**src/rtl/seg7_scan_controller.sv**
```systemverilog
// Multiplexed scan controller for a common-anode multi-digit 7-segment display.
// Steps one digit per slot with dead-time blanking, leading-zero suppression and frame-aligned updates.
module seg7_scan_controller #(
    parameter int DIGITS       = 4,
    parameter int PRESCALE     = 100000,
    parameter int BLANK_CYCLES = 1000
) (
    input  logic                  clk,
    input  logic                  rst,
    input  logic                  enable,
    input  logic                  load,
    input  logic [4*DIGITS-1:0]   value_in,
    input  logic [DIGITS-1:0]     dp_in,
    input  logic                  lz_suppress,
    output logic [3:0]            nibble,
    output logic [DIGITS-1:0]     an,
    output logic                  dp_n,
    output logic [2:0]            digit_idx,
    output logic                  frame_tick
);

    localparam int PW = (PRESCALE > 1) ? $clog2(PRESCALE) : 1;
    localparam logic [PW-1:0] LAST_COUNT = PW'(PRESCALE - 1);
    localparam logic [PW-1:0] BLANK_END  = PW'(BLANK_CYCLES);
    localparam logic [2:0]    LAST_DIGIT = 3'(DIGITS - 1);

    logic [PW-1:0]       prescaler;
    logic [4*DIGITS-1:0] display;
    logic [4*DIGITS-1:0] pending_value;
    logic [DIGITS-1:0]   dp_shadow;
    logic [DIGITS-1:0]   pending_dp;
    logic                pending_valid;

    logic [3:0]          nibble_next;
    logic [DIGITS-1:0]   an_next;
    logic                dp_next;
    logic                dp_sel;
    logic                upper_zero;
    logic                suppressed;
    logic                lit;
    logic                slot_end;

    assign slot_end   = (prescaler == LAST_COUNT);
    assign frame_tick = enable && slot_end && (digit_idx == LAST_DIGIT);

    // A digit is blanked as a leading zero only if it and every digit above it are zero.
    always_comb begin
        nibble_next = 4'd0;
        dp_sel      = 1'b0;
        upper_zero  = 1'b1;
        an_next     = '1;
        for (int k = 0; k < DIGITS; k++) begin
            if ((k >= int'(digit_idx)) && (display[4*k +: 4] != 4'd0)) begin
                upper_zero = 1'b0;
            end
            if (k == int'(digit_idx)) begin
                nibble_next = display[4*k +: 4];
                dp_sel      = dp_shadow[k];
            end
        end
        suppressed = lz_suppress && (digit_idx != 3'd0) && upper_zero;
        lit        = enable && (prescaler >= BLANK_END) && !suppressed;
        for (int k = 0; k < DIGITS; k++) begin
            if (lit && (k == int'(digit_idx))) begin
                an_next[k] = 1'b0;
            end
        end
        dp_next = !(lit && dp_sel);
    end

    always_ff @(posedge clk or posedge rst) begin
        if (rst) begin
            an     <= '1;
            nibble <= 4'd0;
            dp_n   <= 1'b1;
        end else begin
            an     <= an_next;
            nibble <= nibble_next;
            dp_n   <= dp_next;
        end
    end

    always_ff @(posedge clk or posedge rst) begin
        if (rst) begin
            prescaler <= '0;
            digit_idx <= 3'd0;
        end else if (enable) begin
            if (slot_end) begin
                prescaler <= '0;
                digit_idx <= (digit_idx == LAST_DIGIT) ? 3'd0 : digit_idx + 3'd1;
            end else begin
                prescaler <= prescaler + 1'b1;
            end
        end
    end

    // New values only reach the display at a frame boundary so a frame never shows a mix.
    always_ff @(posedge clk or posedge rst) begin
        if (rst) begin
            display       <= '0;
            dp_shadow     <= '0;
            pending_value <= '0;
            pending_dp    <= '0;
            pending_valid <= 1'b0;
        end else if (frame_tick) begin
            pending_valid <= 1'b0;
            if (load) begin
                display   <= value_in;
                dp_shadow <= dp_in;
            end else if (pending_valid) begin
                display   <= pending_value;
                dp_shadow <= pending_dp;
            end
        end else if (load) begin
            if (enable) begin
                pending_value <= value_in;
                pending_dp    <= dp_in;
                pending_valid <= 1'b1;
            end else begin
                display   <= value_in;
                dp_shadow <= dp_in;
            end
        end
    end

endmodule
```
**config.mk**
```make
export PLATFORM = asap7
export DESIGN_NAME = seg7_scan_controller
export DESIGN_NICKNAME = d
export VERILOG_FILES = /design/src/rtl/seg7_scan_controller.sv
export SDC_FILE = /design/constraint.sdc
export NUM_CORES = 1
export LEC_CHECK = 0
export BUFFER_PORTS_ARGS = -buffer_cell BUFx4_ASAP7_75t_R
export CELL_PAD_IN_SITES_DETAIL_PLACEMENT = 1
export CELL_PAD_IN_SITES_GLOBAL_PLACEMENT = 2
export CORE_ASPECT_RATIO = 1.75
export CORE_MARGIN = 2
export CORE_UTILIZATION = 40
export CORNER = WC
export CTS_CLUSTER_DIAMETER = 25
export CTS_CLUSTER_SIZE = 14
export DETAILED_ROUTE_END_ITERATION = 6
export GPL_TIMING_DRIVEN = 0
export PLACE_DENSITY = 0.86
export SLEW_MARGIN = 20
export SYNTH_ARGS = -nofsm -noshare
export SYNTH_HDL_FRONTEND = slang
export SYNTH_SLANG_ARGS = --single-unit
```
**constraint.sdc**
```tcl
# times in ps, capacitances in fF
create_clock -name clk -period 1438 [get_ports clk]
set_input_delay 71.9 -clock clk [delete_from_list [all_inputs] [get_ports clk]]
set_output_delay 71.9 -clock clk [all_outputs]
set_load 1 [all_outputs]
```
# --- Word-level counts from Yosys, hierarchy flattened ---
# Index checks and enable logic that the tools add are counted.
totals:
  regBits: 70
  input_bits: 25
  out_inout_bits: 13
  elab_cells: 85
classes:
  n_addsub: 2
  n_lt_le_gt_ge: 5
  eq_ne: 6
  n_mux: 31
  bitwise: 1
  reduce_logical: 30
op_table:
  columns: ["op", "n"]
  rows:
  - ["$mux W16", 5]
  - ["$mux W4", 9]
  - ["$add A17 B1 Y17 const B", 1]
  - ["$eq A17 B17 Y1 const B", 1]
  - ["$ge A17 B10 Y1 const B", 1]
  - ["$mux W17", 1]
  - ["$reduce_bool A4 Y1", 4]
  - ["$logic_and A1 B1 Y1", 15]
  - ["$mux W1", 15]
  - ["$eq A3 B3 Y1 const A", 2]
  - ["$ge A1 B3 Y1 const A", 2]
  - ["$ge A2 B3 Y1 const A", 2]
  - ["$reduce_and A3 Y1", 2]
  - ["$reduce_bool A2 Y1", 3]
  - ["$reduce_and A2 Y1", 2]
  - ["$add A3 B1 Y3 const B", 1]
  - ["$eq A2 B3 Y1 const A", 1]
  - ["$eq A3 B2 Y1 const B", 1]
  - ["$logic_not A3 Y1", 1]
  - ["$mux W3", 1]
  - ["$reduce_bool A3 Y1", 1]
  - ["$logic_not A1 Y1", 2]
  - ["$ne A2 B1 Y1 const B", 1]
  - ["$not A1 Y1", 1]

# --- Longest topological paths before layout ---
# Gate-level depths: netlist of run 1.
logic_depth:
  ltp_word: 11
  ltp_mapped: 9
  ltp_nobuf: 6

# --- Worst setup path before layout of run 1 ---
# Ideal clock, no wire load.
synth_timing:
  path_kind: "register -> register"
  startpoint: "register prescaler[3]"
  endpoint: "register prescaler[15]"
  setup_time_ps: 34.2
  arrival_ps: 481.6
  required_time_ps: 1403.8
  slack_ps: 922.2
  stages_incl_launch_ff: 7
  path_buffers: 0
  synth_period_minus_slack_ps: 515.8
  cell_sequence: "DFFASRHQNx1 -> OR2x2 -> OR5x1 -> OR5x2 -> OR4x1 -> XNOR2x2 -> AND2x2"
synth_between:
  elab_chain_cells: 2
  word_cells_on_any_way: 3
  classes_between: "add/sub: 1; eq/ne: 1; mux: 1"
synth_rtl:
  columns: ["element", "line", "source"]
  rows:
  - ["start, declared", "27", "logic [PW-1:0] prescaler;"]
  - ["start signal, assigned", "92", "prescaler <= prescaler + 1'b1;"]
  - ["$add A17 B1 Y17 or $eq A17 B17 Y1 (tied branches)", "92, 43", null]
  - ["$mux W17 *", "88", "if (slot_end) begin"]
# Every way passes the cells marked *; elsewhere a longest branch is shown, timed or not.
# A chain may end at the register's enable or synchronous reset.

# --- Worst setup path after layout of run 1 ---
layout_timing:
  startpoint: "register prescaler[12]"
  endpoint: "register pending_value[14]"
layout_between:
  elab_chain_cells: 5
layout_rtl:
  columns: ["element", "line", "source"]
  rows:
  - ["$eq A17 B17 Y1", "43", "assign slot_end = (prescaler == LAST_COUNT);"]
  - ["$logic_and A1 B1 Y1 (2 in a row)", "44", "assign frame_tick = enable && slot_end && (digit_idx == LAST_DIGIT);"]
  - ["$not A1 Y1 (no line)", null, null]
  - ["$reduce_and A3 Y1 (no line)", null, null]
  - ["end signal, assigned", "116", "pending_value <= value_in;"]
  - ["end, declared", "29", "logic [4*DIGITS-1:0] pending_value;"]
# No other way between the ends.

==> impl_metrics.toml, run 1 <==
[detailed_routing]
dr_total_vias = 3406
antenna_left = 0
drtPass1Iterations = 2
viasPerCell = 5.72
route.detailed.wl_per_inst_microns = 1.79
remaining_drc_errors = 0
detailedRoute.firstIterationViolations = 77
routed_wl_mm = 1.07

[worst_setup_path]
worstPathArrival_ps = 617
regToRegEndpoint = "pending_value[14]"
critPathMaxFanout = 10
cp.required_ps = 1501
worst_setup_path_endpoint = "pending_value[14]"
worst_setup_startpoint = "prescaler[12]"
reg2reg_depth = 7
kind_of_end_point_of_the_critical_path = "register"
reg2reg_from = "prescaler[12]"
timing.reg2reg.setup_slack_ps = 884
timing_worst_setup_path_type = "register to register"
worst_setup_path_start_kind = "register"

[pwr]
internal_power_uw = 77.4
power_per_cell_area_nw_per_um2 = 1740
total_leakage_power_uw = 0.599
power.combinational.fraction_pct = 22.6
p_sw_share_pct = 30.3
power.ir.vdd_worst_v = 0.000504
switching_power_uw = 34.0
seq_power_share_pct = 49.4
pwr-share-clk_pct = 27.9

[clocking]
clk-insertion-delay-late_ps = 92
root_buffer_master = "BUFx4"
cts_max_path_buffers = 2
clk_pin_slew_worst_paths_ps = 37
h-tree-depth = 3
postCtsSetupBuffers = 0
tritoncts = "done"
cts-buffers-inserted = 9
cts_repair_resize_count = 0
numClockSinks = 70

[place]
place_area_sq_um = 62.7
dp_slack_ps = 886
buffer_ports.inserted = 37
routabilityCongestion = 0.555
dpl.hpwl_microns = 857

[sta]
tns_ps = 0
postLayoutSetupSlackWorst_ps = 884
clock_skew_ps = 7.20
grt_setup_unrepaired = "false"
maxSlewHeadroom_pct = 71.1
timing_max_transition_violations_final = 0
tightestPinTransition_ps = 92.4
period_share_pct = 38.5
fmaxAchievable_ghz = 1.81
final_critical_period_ps = 554
hold_viol_final = 0
setup_viol = 0

[floorplanning]
die-width_microns = 12.6
die_area_sq_um = 241
floorplan.die.height_microns = 19.1
placementRows = 55
floorplan.io_pins = 38
initial_utilization_pct = 41.1
core-area_sq_um = 127

[synthesis]
synth.ff_latch_count = 70
post_synth_num_cell_types = 25
synthesis_warnings = 1
syn-cell-area_sq_um = 52.0
synth_sequential_area_ratio_pct = 51.0
avgSynthCellArea_sq_um = 0.145
cell_count_after_synthesis = 360

[layout]
drive_above_1_share_pct = 32.2
layout.nets = 505
antenna-diode-count = 0
final_cell_area_sq_um = 64.5
area_delta_synth_final_pct = 23.9

[min_path]
hp-class = "input port to register"

[status]
outcome = "finished, final reports clean"

[grt]
grt_max_degree = 33
grt_overflow_total = 0
globalRouteTotalUtil_pct = 5.56
number_of_global_route_vias_before_repair = 3543
grt_first_pass_wirelength_mm = 1.74

[flow_run]
maxCapViolCount = 0
==> cells in the mapped netlist <==
| cell | n | area share, % |
|---|---|---|
| NAND2x1 | 56 | 9.4 |
| AO33x2 | 3 | 0.84 |
| NOR2x1 | 5 | 0.84 |
| BUFx2 | 19 | 2.7 |
| OR3x1 | 9 | 1.5 |
| AO21x1 | 27 | 4.5 |
| AOI211x1 | 2 | 0.67 |
| OR5x1 | 1 | 0.22 |
| AND2x2 | 11 | 1.8 |
| OAI22x1 | 1 | 0.28 |
| OAI21x1 | 6 | 1.3 |
| AND4x1 | 9 | 1.8 |
| OR4x1 | 4 | 0.78 |
| TIEHIx1 | 1 | 0.084 |
| DFFASRHQNx1 | 70 | 51 |
| OR2x2 | 5 | 0.84 |
| XNOR2x2 | 6 | 1.8 |
| INVx1 | 46 | 3.9 |
| OA21x2 | 45 | 8.8 |
| AO21x2 | 1 | 0.20 |
| XOR2x2 | 5 | 1.5 |
| AND3x1 | 22 | 3.7 |
| OA211x2 | 3 | 0.67 |
| AND5x1 | 2 | 0.45 |
| OR5x2 | 1 | 0.25 |
==> layout by cell type, fill, tap and decap left out, drive strengths merged <==
master	synthesis	routed
BUF	19	71
DFFASRHQN	70	70
TIEHI	1	70
NAND2	56	56
INV	46	50
OA21	45	45
AO21	28	28
AND3	22	22
AND2	11	11
AND4	9	9
OR3	9	9
XNOR2	6	6
OAI21	6	6
NOR2	5	5
XOR2	5	5
OR2	5	5
OR4	4	4
OA211	3	3
AO33	3	3
AND5	2	2
AOI211	2	2
OR5	2	2
OAI22	1	1
==> power by group through the flow <==
stage	combinational (uW)	sequential [uW]	clock (uW)
floorplan	20.6	55.4	0
global placement	24.5	56.5	0
detailed placement	25.3	56.5	0
CTS	25.4	55.4	31.9
global route	26.8	55.9	33.3
finish	25.3	55.3	31.3
==> logic make-up after synthesis <==
family          Yosys count  synth area share, %
compound gates           88                 17.4
xor+xnor                 11                 3.39
buf+inv                  65                 6.53
flops                    70                 51.0
other cells               1               0.0841
simple gates            125                 21.6
==> metal layers <==
metal | vias up | routed length, microns | global-route usage [%]
M1 | 1359 | - | -
M2 | 1912 | 353 | 9.35
M3 | 104 | 625 | 13.6
M4 | 31 | 47 | 1.72
M5 | 0 | 40 | 1.97
M6 | 0 | 0 | 0
M7 | - | 0 | 0
==> sequential cells by signal (all words and copies together) (netlist names) <==
name           flops
prescaler         17
pending_valid      1
pending_dp         4
dp_n               1
display           16
pending_value     16
digit_idx          3
an                 4
nibble             4
dp_shadow          4
==> critical path, stage by stage (launching register included) <==
cell and delay, ps:
DFFASRHQNx1 115, AND4x1 66, AND5x1 72, AND4x1 82
OR3x1 41, BUFx2 36, BUFx2 64, OA21x2 48
==> metrics by stage <==
step                      hold slack (ps)  util [%]  power (uW)  cells
after detailed placement             88.8      49.5        81.7    578
final                                22.0      50.9         112    595
after global placement               85.7      49.0        81.0    576
after CTS                            18.2      50.9         113    595
after floorplan                      80.1         -        75.9    429
after global routing                 13.8      50.9         116    595
==> what timing repair did <==
| item | in CTS | in global routing |
|---|---|---|
| hold buffers | 1 | 0 |
| endpoints found under the setup margin | 0 | 0 |
| hold endpoints to repair | 3 | 0 |
==> worst min-delay path by stage <==
stage / depth (start not counted) / end / startpoint / slack (ps)
after global placement: 1 / pending_valid / pending_valid / 86
after global routing: 2 / pending_dp[3] / dp_in[3] / 14
final: 2 / pending_dp[3] / dp_in[3] / 22
after detailed placement: 1 / pending_valid / pending_valid / 89
after floorplan: 1 / pending_valid / pending_valid / 80
after CTS: 2 / pending_dp[3] / dp_in[3] / 18
==> layout make-up <==
class	count	area, sq um
fill	880	62.2
sequential	70	26.5
multi-input combinational	224	22.1
timing repair buffer	40	4.43
tap	110	3.21
tie	70	3.06
inverter	46	2.06
clock buffer	12	1.40
buffer	19	1.39
clock inverter	4	0.335
Power figures use the tool's default switching activity.
==> inputs of run 2 (changes only) <==
- ABC_AREA: not set -> 1
- PLACE_DENSITY: 0.86 -> 0.85
- clock period: 1438 -> 565 ps (I/O delays scaled with it)
==> run 2 against run 1 <==
Clock power rose to 2.6 times the previous value. Register-to-register slack worse by 780 ps. Non-clock buffer count up 36. Critical path type is now register to output port. Critical endpoint is now frame_tick.
==> impl_metrics.toml, run 2 <==
[detailed_routing]
antenna_left = 0
dr_total_vias = 3975
detailedRoute.firstIterationViolations = 76
route.detailed.wl_per_inst_microns = 1.75
viasPerCell = 5.68
drtPass1Iterations = 2
remaining_drc_errors = 0
routed_wl_mm = 1.22

[worst_setup_path]
reg2reg_depth = 7
critical_path_cell_count = 5
regToRegEndpoint = "pending_value[9]"
worst-path-buf-inv = 1
top_family_by_delay_on_critical_path = "simple AND/OR/NAND/NOR gates"
reg2reg_from = "prescaler[12]"
worst_setup_startpoint = "prescaler[12]"
timing.reg2reg.setup_slack_ps = 105
worst_setup_path_start_kind = "register"
crit_path_max_incr_delay_ps = 126
worst_setup_path_endpoint = "frame_tick"
timing_worst_setup_path_type = "register to output port"
critPathMaxFanout = 6
critical_path.slowest_cell = "DFFASRHQNx1"
worstPathArrival_ps = 440
kind_of_end_point_of_the_critical_path = "output port"
crit_chain = "NAND2x1, NOR2x1, NAND2x2, NOR3x2, BUFx4"
cp.required_ps = 537

[sta]
maxSlewHeadroom_pct = 67.9
hold_viol_final = 0
final_critical_period_ps = 468
postLayoutSetupSlackWorst_ps = 97.2
grt_setup_unrepaired = "false"
tightestPinTransition_ps = 103
timing_max_transition_violations_final = 0
clock_skew_ps = 5.93
fmaxAchievable_ghz = 2.14
setup_viol = 0
period_share_pct = 82.8

[synthesis]
synth_sequential_area_ratio_pct = 43.2
cell_count_after_synthesis = 423
synthesis_warnings = 1
synthTopCellsByArea = "DFFASRHQNx1 (43%), OAI21x1 (20%), INVx1 (6.0%)"
most_frequent_cell_after_synthesis = "OAI21x1"
avgSynthCellArea_sq_um = 0.145
syn-cell-area_sq_um = 61.4
top_cell_types_by_occurrence_after_synthesis = "OAI21x1 (107), INVx1 (84), DFFASRHQNx1 (70)"
synth.ff_latch_count = 70
postSynth.asyncResetShare_pct = 100
post-synth-top-area-fraction_pct = 43.2
post_synth_num_cell_types = 36
dominantRegCellSynth = "DFFASRHQNx1"
synth_area_leader_cell = "DFFASRHQNx1"

[clocking]
cts-buffers-inserted = 9
cts_max_path_buffers = 2
clk_pin_slew_worst_paths_ps = 34
cts_repair_resize_count = 0
h-tree-depth = 3
clk-insertion-delay-late_ps = 92
tritoncts = "done"
numClockSinks = 70
root_buffer_master = "BUFx4"

[place]
dpl.hpwl_mm = 1.00
dp_slack_ps = 112
buffer_ports.inserted = 35
routabilityCongestion = 0.540

[min_path]
hp-class = "input port to register"
hold_path_depth = 4
hold_path.startpoint = "value_in[15]"

[grt]
globalRouteTotalUtil_pct = 5.77
number_of_global_route_vias_before_repair = 4080
grt_max_degree = 27
grt_first_pass_wirelength_mm = 2.02
grt_overflow_total = 0

[layout]
layout.nets = 600
nFillCells = 1050
most_common_cell_after_layout_fill_and_taps_aside = "OAI21x1"
antenna-diode-count = 0
drive_above_1_share_pct = 26.2
fin_util_pct = 50.9
largest_reg_flops = 17
layout_top_registers = "prescaler: 17 flops, display: 16 flops, pending_value: 16 flops"
area_delta_synth_final_pct = 24.5
most_frequent_cells_in_the_layout = "OAI21x1 (107), INVx1 (83), DFFASRHQNx1 (70), TIEHIx1 (70), BUFx4 (44)"
largest-register = "prescaler"

[floorplanning]
initial_utilization_pct = 40.8
floorplan.io_pins = 38
floorplan.die.height_microns = 20.4
die_area_sq_um = 273
core-area_sq_um = 150
placementRows = 60
die-width_microns = 13.4

[pwr]
total_leakage_power_uw = 0.722
power_per_cell_area_nw_per_um2 = 3770
power.ir.vdd_worst_v = 0.00153

[status]
outcome = "finished, final reports clean"

[flow_run]
maxCapViolCount = 0
## run 2: worst min-delay path by stage
stage / endpoint / slack (ps)
after CTS: pending_dp[0] / 0.01
after global routing: pending_value[12] / 0.3
after detailed placement: nibble[1] / 69
after floorplan: pending_dp[0] / 39
final: pending_value[15] / 4
after global placement: prescaler[16] / 80
## run 2: final cells by class
cell class | instances | area [sq um] | share of cell area [%]
multi-input combinational | 235 | 27.8 | 36.4
timing repair buffer | 72 | 6.71 | 8.77
inverter | 94 | 4.43 | 5.79
buffer | 23 | 2.65 | 3.47
sequential | 70 | 26.5 | 34.7
clock buffer | 12 | 1.47 | 1.92
clock inverter | 4 | 0.335 | 0.438
tie | 70 | 3.06 | 4.00
tap | 120 | 3.50 | 4.57
## run 2: cell families after synthesis
kind of cell	share of synthesized area, %
flip-flops	43.2
AO/OA/AOI/OAI	24.7
buffers and inverters	11.5
other	0.0712
AND/OR/NAND/NOR	17.9
XOR/XNOR	2.61
## run 2: per-layer routing
| metal | vias up | track usage (%) | wire length (microns) |
|---|---|---|---|
| M1 | 1591 | - | - |
| M2 | 2236 | 9.67 | 375 |
| M3 | 115 | 14.4 | 749 |
| M4 | 33 | 1.62 | 59 |
| M5 | 0 | 1.81 | 38 |
| M6 | 0 | 0 | 0 |
| M7 | - | 0 | 0 |
## run 2: through the flow
| step | hold WS [ps] | cells | cell area [sq um] | setup TNS (ps) | power [uW] |
|---|---|---|---|---|---|
| global placement | 79.6 | 647 | 71.5 | -329 | 205 |
| finish | 4.05 | 700 | 76.5 | 0 | 289 |
| floorplan | 39.2 | 492 | 64.5 | 0 | 194 |
| detailed placement | 69.2 | 649 | 72.2 | 0 | 207 |
| CTS | 0.0116 | 692 | 75.9 | 0 | 291 |
| global route | 0.274 | 700 | 76.5 | 0 | 300 |
## run 2: tightest hold or removal path, stage by stage
cell and delay (ps):
BUFx2 23, BUFx4 37, INVx1 19, OAI21x1 15
## run 2: timing repair
| action | in CTS | in global routing |
|---|---|---|
| hold buffers | 27 | 8 |
| endpoints found under the hold margin | 52 | 8 |
| setup buffers | 0 | 0 |
## run 2: report_power, final
part,switching (uW),internal (uW)
Combinational,45.2,36.5
Clock,41.6,40.1
Sequential,12.2,112
Total,99.1,189
==> inputs of run 3 (changes only) <==
- clock period: 565 -> 476 ps (I/O delays scaled with it)
==> run 3 against run 2 <==
Hold slack worse by 1.3 ps. Critical endpoint unchanged. Highest routed layer unchanged. Wire length is 1.1% higher. Largest cell class unchanged. Largest power group unchanged. Die area stayed put.
==> impl_metrics.toml, run 3 (synthesized netlist as in run 2, its figures left out) <==
[floorplanning]
core-area_sq_um = 150
placementRows = 60
die_area_sq_um = 273
floorplan.die.height_microns = 20.4
floorplan.io_pins = 38
die-width_microns = 13.4
initial_utilization_pct = 40.8

[worst_setup_path]
cp.required_ps = 452
regToRegEndpoint = "pending_value[9]"
timing.reg2reg.setup_slack_ps = 25
reg2reg_from = "prescaler[0]"
worst_setup_path_start_kind = "register"
reg2reg_depth = 7
timing_worst_setup_path_type = "register to output port"
worstPathArrival_ps = 431
kind_of_end_point_of_the_critical_path = "output port"
critPathMaxFanout = 8

[layout]
most_frequent_cells_in_the_layout = "OAI21x1 (107), INVx1 (83), DFFASRHQNx1 (70), TIEHIx1 (70), BUFx2 (53)"
finished_layout_cells = 714
drive_above_1_share_pct = 27.9
final_cell_area_sq_um = 77.5
antenna-diode-count = 0
layout_top_registers = "prescaler: 17 flops, display: 16 flops, pending_value: 16 flops"
most_common_cell_after_layout_fill_and_taps_aside = "OAI21x1"
layout.nets = 614
area_delta_synth_final_pct = 26.2
largest_reg_flops = 17
largest-register = "prescaler"

[sta]
period_share_pct = 95.5
tns_ps = 0
fmaxAchievable_ghz = 2.20
maxSlewHeadroom_pct = 68.5
grt_setup_unrepaired = "false"
final_critical_period_ps = 455
setup_viol = 0
hold_viol_final = 0
postLayoutSetupSlackWorst_ps = 21.3
tightestPinTransition_ps = 101
clock_skew_ps = 5.81
timing_max_transition_violations_final = 0

[pwr]
power.ir.vdd_worst_v = 0.00172
seq_power_share_pct = 42.5
total_leakage_power_uw = 0.740
p_sw_share_pct = 34.3
power_per_cell_area_nw_per_um2 = 4450
internal_power_uw = 226
pwr-share-clk_pct = 28.1
power.combinational.fraction_pct = 29.4
power_uw = 345
switching_power_uw = 118

[clocking]
clk_pin_slew_worst_paths_ps = 34
clk-insertion-delay-late_ps = 92
root_buffer_master = "BUFx4"
cts_max_path_buffers = 2
h-tree-depth = 3
tritoncts = "done"
cts-buffers-inserted = 9
cts_repair_resize_count = 0
numClockSinks = 70

[flow_run]
maxCapViolCount = 0

[detailed_routing]
drtPass1Iterations = 4
m4WireLength_microns = 61
antenna_left = 0
route.detailed.wl_per_inst_microns = 1.73
detailedRoute.firstIterationViolations = 86
routedLengthm2_microns = 376
routed_wl_mm = 1.24
remaining_drc_errors = 0
m3_length_microns = 762
dr_total_vias = 4069
viasPerCell = 5.70

[place]
routabilityCongestion = 0.540
post-place-cells = 649
buffer_ports.inserted = 35
dpl.hpwl_mm = 1.00
place_area_sq_um = 72.2
dp_slack_ps = 22.8

[grt]
grt_first_pass_wirelength_mm = 2.04
globalRouteTotalUtil_pct = 5.84
number_of_global_route_vias_before_repair = 4198
grt_overflow_total = 0
grt_max_degree = 27

[min_path]
hold_path_depth = 4
hp-class = "input port to register"
timing.hold.worst_endpoint = "pending_value[8]"
hold_path.startpoint = "value_in[8]"

[status]
outcome = "finished, final reports clean"
run 3: cell count changes in the layout (fill, tap and decap cells not counted):
cell	before	now
BUFx2	39	53
run 3: cell type report:
class | count | area (sq um)
timing repair buffer | 86 | 7.73
tap | 120 | 3.50
clock buffer | 12 | 1.47
sequential | 70 | 26.5
buffer | 23 | 2.65
multi-input combinational | 235 | 27.8
tie | 70 | 3.06
clock inverter | 4 | 0.335
fill | 1064 | 72.9
inverter | 94 | 4.43
run 3: worst max-delay path: stages, from the launching register on:
cell	delay, ps
DFFASRHQNx1	126
INVx4	36
NAND2x2	25
NOR2x2	38
INVx3	22
NOR3x2	39
BUFx4	52
run 3: how the worst max path moves through the flow:
stage | from | depth (start not counted) | to
final | digit_idx[0] | 6 | frame_tick
after detailed placement | prescaler[12] | 7 | pending_dp[0]
after floorplan | rst | 1 | an[0]
after global placement | rst | 2 | an[0]
after CTS | prescaler[12] | 5 | frame_tick
after global routing | digit_idx[0] | 6 | frame_tick
run 3: power by group through the flow:
stage | Clock, uW | Sequential (uW) | Combinational, uW
after global placement | 0 | 152 | 91.7
after CTS | 99.0 | 148 | 99.4
after global routing | 103 | 148 | 107
after floorplan | 0 | 150 | 80.1
final | 96.8 | 147 | 101
after detailed placement | 0 | 152 | 94.4
run 3: per-layer routing:
layer	up-vias	part of all wire [%]	track usage (%)
M5	0	2.8	1.81
M4	30	4.9	1.62
M3	108	62	14.7
M6	0	0	0
M1	1619	-	-
M2	2312	30	9.67
M7	-	0	0
run 3: repair_timing:
item / 4_1_cts / 5_1_grt
setup endpoints to repair: 0 / 2
endpoints found under the hold margin: 68 / 1
hold buffers: 43 / 1
setup buffers: 0 / 5
run 3: stage by stage:
| stage | util (%) | hold slack (ps) |
|---|---|---|
| 4_1_cts | 51.2 | 0.265 |
| 3_3_place_gp | 47.5 | 75.2 |
| 5_1_grt | 51.5 | 0.0707 |
| 2_1_floorplan | - | 34.8 |
| 6_report | 51.5 | 2.75 |
| 3_5_place_dp | 48.0 | 64.8 |
